--- config.mk ---
export PLATFORM = asap7
export DESIGN_NAME = ipf_lcu_feeder
export DESIGN_NICKNAME = d
export VERILOG_FILES = /design/src/rtl/ipf_pkg.sv /design/src/rtl/ipf_skid_fifo2.sv /design/src/rtl/ipf_lcu_feeder.sv
export SDC_FILE = /design/constraint.sdc
export NUM_CORES = 1
export LEC_CHECK = 0
export BUFFER_PORTS_ARGS = -buffer_cell BUFx4_ASAP7_75t_R
export CAP_MARGIN = 20
export CORE_MARGIN = 1
export CORE_UTILIZATION = 52
export CORNER = WC
export CTS_BUF_LIST = BUFx2_ASAP7_75t_R BUFx4_ASAP7_75t_R BUFx8_ASAP7_75t_R
export DETAILED_ROUTE_END_ITERATION = 7
export PLACE_DENSITY = 0.84
export SYNTH_ARGS = -nofsm -noshare
export SYNTH_HDL_FRONTEND = slang
export SYNTH_HIERARCHICAL = 1
export SYNTH_MINIMUM_KEEP_SIZE = 0
export SYNTH_SLANG_ARGS = --single-unit
--- constraint.sdc ---
# times in ps, capacitances in fF
create_clock -name clk -period 700 [get_ports clk]
set_clock_uncertainty 5 [all_clocks]
set_input_delay 140 -clock clk [delete_from_list [all_inputs] [get_ports clk]]
set_output_delay 140 -clock clk [all_outputs]
set_load 0.5 [all_outputs]
--- src/rtl/ipf_pkg.sv ---
// Shared constants, parameter-word layout, FSM states and image address packing
// for the IPF LCU feeder.
package ipf_pkg;

    localparam int LCU_SIZE     = 16;
    localparam int LOG_SIZE     = 4;
    localparam int IMG_W        = 128;
    localparam int LCU_PIX      = LCU_SIZE * LCU_SIZE;
    localparam int LCUS_PER_ROW = IMG_W / LCU_SIZE;

    localparam int PAR_TYPE_LSB = 22;
    localparam int PAR_BAND_LSB = 17;
    localparam int PAR_WO_BIT   = 16;
    localparam int PAR_OFF_LSB  = 0;

    typedef enum logic [2:0] {
        IDLE,
        PARAM,
        PLOAD,
        STREAM,
        ADV,
        WAITF,
        DONE
    } feeder_state_e;

    // Image is stored row-major, so an LCU pixel lands at {lcu_y,row,lcu_x,col}.
    function automatic logic [13:0] pack_img_addr(input logic [2:0] lcu_y,
                                                   input logic [3:0] row,
                                                   input logic [2:0] lcu_x,
                                                   input logic [3:0] col);
        return {lcu_y, row, lcu_x, col};
    endfunction

endpackage

--- src/rtl/ipf_skid_fifo2.sv ---
// Two-entry, 8-bit skid FIFO that absorbs the image SRAM read latency while
// the filter applies backpressure.
module ipf_skid_fifo2 (
    input  logic       clk,
    input  logic       reset_n,
    input  logic       push,
    input  logic       pop,
    input  logic [7:0] wdata,
    output logic [1:0] count,
    output logic [7:0] head
);

    logic [7:0] mem0_q, mem0_d;
    logic [7:0] mem1_q, mem1_d;
    logic       rd_ptr_q, rd_ptr_d;
    logic       wr_ptr_q, wr_ptr_d;
    logic [1:0] count_q, count_d;

    always_comb begin
        mem0_d   = mem0_q;
        mem1_d   = mem1_q;
        rd_ptr_d = rd_ptr_q;
        wr_ptr_d = wr_ptr_q;
        if (push) begin
            if (wr_ptr_q) begin
                mem1_d = wdata;
            end else begin
                mem0_d = wdata;
            end
            wr_ptr_d = ~wr_ptr_q;
        end
        if (pop) begin
            rd_ptr_d = ~rd_ptr_q;
        end
        count_d = count_q + {1'b0, push} - {1'b0, pop};
    end

    always_ff @(posedge clk or negedge reset_n) begin
        if (!reset_n) begin
            mem0_q   <= '0;
            mem1_q   <= '0;
            rd_ptr_q <= 1'b0;
            wr_ptr_q <= 1'b0;
            count_q  <= '0;
        end else begin
            mem0_q   <= mem0_d;
            mem1_q   <= mem1_d;
            rd_ptr_q <= rd_ptr_d;
            wr_ptr_q <= wr_ptr_d;
            count_q  <= count_d;
        end
    end

    assign count = count_q;
    assign head  = rd_ptr_q ? mem1_q : mem0_q;

endmodule

--- src/rtl/ipf_lcu_feeder.sv ---
// Streams a 128x128 image to the in-loop filter as 64 16x16 LCUs with their
// per-LCU filter parameters, honouring busy backpressure.
module ipf_lcu_feeder
    import ipf_pkg::*;
(
    input  logic        clk,
    input  logic        reset_n,
    input  logic        start,
    output logic [13:0] img_addr,
    output logic        img_ren,
    input  logic [7:0]  img_rdata,
    output logic [5:0]  par_addr,
    output logic        par_ren,
    input  logic [23:0] par_rdata,
    input  logic        busy,
    input  logic        finish,
    output logic        in_en,
    output logic [7:0]  din,
    output logic [1:0]  ipf_type,
    output logic [4:0]  ipf_band_pos,
    output logic        ipf_wo_class,
    output logic [15:0] ipf_offset,
    output logic [2:0]  lcu_x,
    output logic [2:0]  lcu_y,
    output logic [1:0]  lcu_size,
    output logic        done
);

    feeder_state_e state_q, state_d;

    logic [2:0]            lcu_x_q, lcu_x_d;
    logic [2:0]            lcu_y_q, lcu_y_d;
    logic [2*LOG_SIZE:0]   fetch_cnt_q, fetch_cnt_d;
    logic [2*LOG_SIZE-1:0] pix_cnt_q, pix_cnt_d;
    logic                  inflight_q, inflight_d;
    logic [1:0]            type_q, type_d;
    logic [4:0]            band_q, band_d;
    logic                  wo_q, wo_d;
    logic [15:0]           offset_q, offset_d;
    logic                  done_q, done_d;

    logic [1:0] fifo_count;
    logic [7:0] fifo_head;
    logic       transfer;
    logic       fetch_open;
    logic       issue;
    logic       last_pix;
    logic       last_lcu;

    ipf_skid_fifo2 u_fifo (
        .clk     (clk),
        .reset_n (reset_n),
        .push    (inflight_q),
        .pop     (transfer),
        .wdata   (img_rdata),
        .count   (fifo_count),
        .head    (fifo_head)
    );

    assign in_en      = (state_q == STREAM) && (fifo_count != 2'd0);
    assign transfer   = in_en && !busy;
    assign fetch_open = (state_q == STREAM) && (fetch_cnt_q != (2*LOG_SIZE+1)'(LCU_PIX));
    // A pop in this cycle frees a slot, which is what sustains one pixel per cycle.
    assign issue      = fetch_open &&
                        (({1'b0, fifo_count} + {2'b00, inflight_q} - {2'b00, transfer}) < 3'd2);
    assign last_pix   = transfer && (pix_cnt_q == (2*LOG_SIZE)'(LCU_PIX - 1));
    assign last_lcu   = (lcu_x_q == 3'd7) && (lcu_y_q == 3'd7);

    always_comb begin
        state_d     = state_q;
        lcu_x_d     = lcu_x_q;
        lcu_y_d     = lcu_y_q;
        fetch_cnt_d = fetch_cnt_q;
        pix_cnt_d   = pix_cnt_q;
        inflight_d  = issue;
        type_d      = type_q;
        band_d      = band_q;
        wo_d        = wo_q;
        offset_d    = offset_q;
        done_d      = done_q;
        if (issue) begin
            fetch_cnt_d = fetch_cnt_q + 1'b1;
        end
        if (transfer) begin
            pix_cnt_d = pix_cnt_q + 1'b1;
        end
        case (state_q)
            IDLE: begin
                if (start) state_d = PARAM;
            end
            PARAM: state_d = PLOAD;
            PLOAD: begin
                type_d   = par_rdata[PAR_TYPE_LSB +: 2];
                band_d   = par_rdata[PAR_BAND_LSB +: 5];
                wo_d     = par_rdata[PAR_WO_BIT];
                offset_d = par_rdata[PAR_OFF_LSB +: 16];
                state_d  = STREAM;
            end
            STREAM: begin
                if (last_pix) begin
                    fetch_cnt_d = '0;
                    state_d     = last_lcu ? WAITF : ADV;
                end
            end
            ADV: begin
                if (lcu_x_q == 3'(LCUS_PER_ROW - 1)) begin
                    lcu_x_d = 3'd0;
                    lcu_y_d = lcu_y_q + 3'd1;
                end else begin
                    lcu_x_d = lcu_x_q + 3'd1;
                end
                state_d = PARAM;
            end
            WAITF: begin
                if (finish) begin
                    done_d  = 1'b1;
                    state_d = DONE;
                end
            end
            DONE: begin
                if (start) begin
                    done_d  = 1'b0;
                    lcu_x_d = 3'd0;
                    lcu_y_d = 3'd0;
                    state_d = PARAM;
                end
            end
            default: state_d = IDLE;
        endcase
    end

    always_ff @(posedge clk or negedge reset_n) begin
        if (!reset_n) begin
            state_q     <= IDLE;
            lcu_x_q     <= '0;
            lcu_y_q     <= '0;
            fetch_cnt_q <= '0;
            pix_cnt_q   <= '0;
            inflight_q  <= 1'b0;
            type_q      <= '0;
            band_q      <= '0;
            wo_q        <= 1'b0;
            offset_q    <= '0;
            done_q      <= 1'b0;
        end else begin
            state_q     <= state_d;
            lcu_x_q     <= lcu_x_d;
            lcu_y_q     <= lcu_y_d;
            fetch_cnt_q <= fetch_cnt_d;
            pix_cnt_q   <= pix_cnt_d;
            inflight_q  <= inflight_d;
            type_q      <= type_d;
            band_q      <= band_d;
            wo_q        <= wo_d;
            offset_q    <= offset_d;
            done_q      <= done_d;
        end
    end

    assign img_ren      = issue;
    assign img_addr     = pack_img_addr(lcu_y_q, fetch_cnt_q[7:4], lcu_x_q, fetch_cnt_q[3:0]);
    assign par_ren      = (state_q == PARAM);
    assign par_addr     = {lcu_y_q, lcu_x_q};
    assign din          = fifo_head;
    assign ipf_type     = type_q;
    assign ipf_band_pos = band_q;
    assign ipf_wo_class = wo_q;
    assign ipf_offset   = offset_q;
    assign lcu_x        = lcu_x_q;
    assign lcu_y        = lcu_y_q;
    assign lcu_size     = 2'd0;
    assign done         = done_q;

endmodule

== Word level (Yosys, flattened, before mapping) ==
Cells that the tools add are included.
Operators by class
  shifts and indexed selects: 0
  reduce and logical (&&, ||, !) cells: 18
  equal/unequal tests: 15
  bitwise logic cells: 2
  div/mod/pow operators: 0
  add/sub/neg operators: 8
  multiply operators: 0
  muxes and demuxes: 17
  magnitude comparators: 1
Operators by type and width (number)
  two-way mux 9 bit: 3
  two-way mux 3 bit: 6
  case mux 3 bit (6 select lines): 1
  equality test 3 bit (second input constant): 5
  case mux 3 bit (2 select lines): 2
  adder 9 x 1 -> 9 bit (second input constant): 1
  inequality test 9 bit (second input constant): 1
  AND reduction 3 bit: 3
  adder 8 x 1 -> 8 bit (second input constant): 1
  equality test 8 bit (second input constant): 1
  two-way mux 8 bit: 1
  inequality test 2 bit (second input constant): 4
  adder 3 x 1 -> 3 bit (second input constant): 2
  equality test 3 x 2 -> 1 bit (second input constant): 2
  logical AND 1 bit: 6
  AND reduction 2 bit: 3
  nonzero test 2 bit: 3
  adder 2 x 1 -> 3 bit: 1
  equality test 3 x 1 -> 1 bit (second input constant): 1
  zero test 3 bit: 1
  less-than comparator 3 x 2 -> 1 bit (second input constant): 1
  two-way mux 1 bit: 3
  subtractor 3 x 1 -> 3 bit: 1
  adder 2 x 1 -> 2 bit: 1
  6 further kinds: 7
Storage, ports and cells
  input port bits: 37
  register bits: 72
  memories kept: 0
  word-level logic and storage cells: 77
  RAM bits: 0
  ROM bits: 0
  latch bits: 0

== Logic depth before layout (Yosys ltp) ==
  depth after elaboration: 9
  depth in mapped cells: 8
  gate-level depth less buffers: 7

== Cells and area by module ==
Netlist, hierarchy kept.
By module, submodules not included
  ipf_lcu_feeder: cells each 287, times used 1, area each 39.381 um^2
  ipf_skid_fifo2: cells each 100, times used 1, area each 14.755 um^2

== Worst setup path before layout ==
No wires, ideal clock.
  path kind: register -> register
  from: reg u_fifo.count_q[0], in the netlist u_fifo/count[0]
  to: reg state_q[1]
  data arrival time: 516.3 ps
  path buffers: 1
  stages on the path, launching flop included: 8
  data required time: 681.9 ps
  setup slack: 165.6 ps
  period minus slack after synthesis: 534.4 ps
  cell sequence: DFFASRHQNx1 -> INVx1 -> NOR2x1 -> OR5x1 -> BUFx3 -> OR5x1 -> OR4x1 -> AO221x1
Between the ends
  word-level cells in the longest chain between the ends: 6
RTL lines
  start, declared: line ipf_skid_fifo2.sv:17  | logic [1:0] count_q, count_d;
  start signal, assigned: line ipf_skid_fifo2.sv:50  | count_q <= count_d;
  nonzero test 2 bit: line ipf_lcu_feeder.sv:60  | assign in_en = (state_q == STREAM) && (fifo_count != 2'd0);
  logical AND 1 bit: line ipf_lcu_feeder.sv:60
  logical AND 1 bit: line ipf_lcu_feeder.sv:61  | assign transfer = in_en && !busy;
  logical AND 1 bit: line ipf_lcu_feeder.sv:66  | assign last_pix = transfer && (pix_cnt_q == (2*LOG_SIZE)'(LCU_PIX - 1));
  inequality test 2 bit (no line)
  AND reduction 3 bit (no line)
  end signal, assigned: line ipf_lcu_feeder.sv:146  | state_q <= state_d;
  end, declared: line ipf_lcu_feeder.sv:29  | feeder_state_e state_q, state_d;
Every way passes these cells.
A chain may end at the register's enable or synchronous reset.

== Worst setup path after layout ==
  from: reg u_fifo.count_q[0], in the netlist u_fifo/count[0]
  to: out img_ren
Between the ends
  word-level cells in the longest chain between the ends: 6
  elaborated cells between the ends (all ways): 7
RTL lines
  branches (longest 3 deep; another with adder 2 x 1 -> 3 bit)
  subtractor 3 x 1 -> 3 bit (*): line ipf_lcu_feeder.sv:65  | (({1'b0, fifo_count} + {2'b00, inflight_q} - {2'b00, transfer}) < 3'd2);
  less-than comparator 3 x 2 -> 1 bit (*): line ipf_lcu_feeder.sv:65
  logical AND 1 bit (*): line ipf_lcu_feeder.sv:64  | assign issue = fetch_open &&
  end, declared: line ipf_lcu_feeder.sv:10  | output logic img_ren,
Every way passes the cells marked *.

==> qor.csv <==
metric;value;unit
outcome;finished clean;
M3 usage;16.5;%
Clk Latency, worst-skew pair;95;ps
pin count of the biggest net entering global routing;55;
DR iter-0 viols;85;
endpoint class of the critical path;output pin;
global-route wire length before repair;1.64;mm
ranking of synthesized cells by area;DFFASRHQNx1 50%, AO21x1 6.1%, INVx1 4.9%, BUFx2 4.7%, OA21x2 4.7%;
post-synth cell types;29;
Post-Syn Instances;387;
grt ovf;0;
Core Box Area;101;sq um
Clock Pin Slew Worst Setup and Hold Paths;50;ps
crit start category;flop;
worst-margin pin slew;233;ps
TritonCTS clock tree;done;
synth warn;33;
layer with the highest usage;M2;
share of cells above drive strength 1;33.1;%
CTS root buffer;BUFx2;
Synth area leader;DFFASRHQNx1;
Ports;101;
RSZ-0062 raised after global routing;false;
dpl ws;110;ps
multi-input logic area;20.8;sq um
die area;149;sq um
CTS Buf Count;9;
post-CTS setup buffer count;0;
pins over their slew limit;0;
IO buf count;98;
All-Layer GR Usage;8.41;%
fin crit period;664;ps
top cell type's share of synthesized area;50.4;%
PwrDens;7250;mW/mm^2
final WL;1.02;mm
Worst slew margin;27.3;%
M2 GRT Util;18.8;%
CTS Sinks;72;
Register Area;27.3;sq um
drt first pass iters;4;
setup TNS;0;ps
Die Span Y;12.2;um
proportion of synthesized chip area in sequential cells;50.4;%
VDD IR max;2.95;mV
crit path DAT;519;ps
H-tree depth;3;
row count;37;
cts hold-fix bufs;0;
Leak Pwr;0.676;uW
vias in the first global route;3572;
HPWL after detailed placement;761;um
# nets final;568;
drt via density;6.23;
antenna cells;0;
f_max;1510;MHz
area delta synth->final;25.5;%
Antenna Nets Post-Route;0;
Mean Syn Cell Area;0.140;sq um
most common cell after layout, fill and taps aside;BUFx4;
hold crit path type;input pin to async pin;
post-cts resize count;0;
most frequent cells in the layout;98 x BUFx4, 72 x DFFASRHQNx1, 72 x TIEHIx1, 61 x INVx1, 38 x AO21x1;
async set-reset flop share out of synthesis;100;%
synthesized cell area;54.1;sq um
Bufs on Longest Clock Path;2;
CP Data Required Time;555;ps
DRC viols;0;
via count;3785;
RePlAce Congestion;0.501;
Die X-Extent;12.2;um
Initial Util;53.4;%
Routed wire per std cell;1.68;um
Post-synth top flop;DFFASRHQNx1;
maxcap violations;0;
reg2reg path depth;6;
GR Layer Usage M4;2.41;%
register bit total from synthesis;72;
Final WS setup;35.8;ps
final setup fails;0;
fillers;546;
worst r2r dst;state_q[1]$_DFFE_PN0P_;
final cycle utilization of the critical path;94.9;%
Worst Path Max Fanout;6;
r2r setup slk;128;ps
Final Hold Fails;0;
reg2reg start;u_fifo/count[0]$_DFF_PN0_;
Worst Path Class, Setup;flop to output pin;
[per-layer routing]
| metal | routed length (um) | vias to the layer above |
|---|---|---|
| M7 | 0 | - |
| M3 | 505 | 262 |
| M4 | 106 | 65 |
| M6 | 0 | 0 |
| M5 | 57 | 0 |
| M2 | 351 | 2017 |
| M1 | - | 1441 |
[cells by family after synthesis]
logic type	after synthesis	synth area share, %
and+or+nand+nor	114	19.4
AOI/OAI and AO/OA	80	14.6
buffers and inverters	103	10.9
xor gates and xnor gates	15	4.44
other	3	0.242
DFF	72	50.4
[sequential cells by signal, summed over array words and instances (netlist names), 3 cells and up]
register       count
u_fifo/mem1_q      8
state_q            3
lcu_x              3
lcu_y              3
u_fifo/mem0_q      8
ipf_offset        16
ipf_band_pos       5
fetch_cnt_q        9
pix_cnt_q          8
[how the worst max path moves through the flow]
stage	from	to	slack, ps	cells after the start
CTS	u_fifo/count[0]$_DFF_PN0_	img_ren	33	6
global placement	busy	state_q[1]$_DFFE_PN0P_	116	6
floorplan	u_fifo/count[0]$_DFF_PN0_	state_q[1]$_DFFE_PN0P_	166	7
global route	u_fifo/count[0]$_DFF_PN0_	img_ren	12	6
detailed placement	busy	state_q[1]$_DFFE_PN0P_	110	6
finish	u_fifo/count[0]$_DFF_PN0_	img_ren	36	6
[worst max-delay path: stages, from the launching register on]
cell and delay (ps):
DFFASRHQNx1 108, INVx1 45, OA21x2 45, OR4x1 77, OR3x1 80, INVx1 30, BUFx4 40
[synthesized netlist by cell type (2+ instances only)]
| cell type | instances |
|---|---|
| INVx1 | 61 |
| OR4x1 | 17 |
| TIEHIx1 | 2 |
| OR5x1 | 5 |
| OAI21x1 | 8 |
| XNOR2x2 | 9 |
| OR2x2 | 2 |
| AND3x1 | 15 |
| BUFx3 | 3 |
| NAND2x1 | 21 |
| INVx2 | 2 |
| BUFx2 | 35 |
| OR3x1 | 12 |
| AND2x2 | 10 |
| XOR2x2 | 6 |
| OA21x2 | 25 |
| AOI21x1 | 2 |
| DFFASRHQNx1 | 72 |
| BUFx6f | 2 |
| NOR2x1 | 28 |
| AO21x1 | 38 |
| OA211x2 | 5 |
[through the flow]
step	utilization, %	power (uW)	hold WS (ps)	std cells	instance area (sq um)
6_report	67.0	493	65.1	608	67.9
5_1_grt	67.0	512	65.2	608	67.9
4_1_cts	67.0	495	70.9	608	67.9
3_5_place_dp	65.7	443	91.1	594	66.6
3_3_place_gp	65.7	437	90.0	594	66.6
2_1_floorplan	-	374	85.0	458	57.2
[area by class of cell]
cell class,count,share of cell area [%]
multi-input cells,209,30.7
tie cells,74,4.76
inverters,63,4.10
well taps,74,3.18
repair buffers,102,15.2
clock buffers,14,1.95
flip-flops and latches,72,40.2
[where the power goes]
group	total (uW)	internal (uW)	leakage (uW)	switching (uW)
Combinational	242	150	0.483	91.5
Clock	52.9	23.5	0.0203	29.5
Sequential	197	155	0.173	42.3
Note: power is estimated with default switching activity, not from simulation.
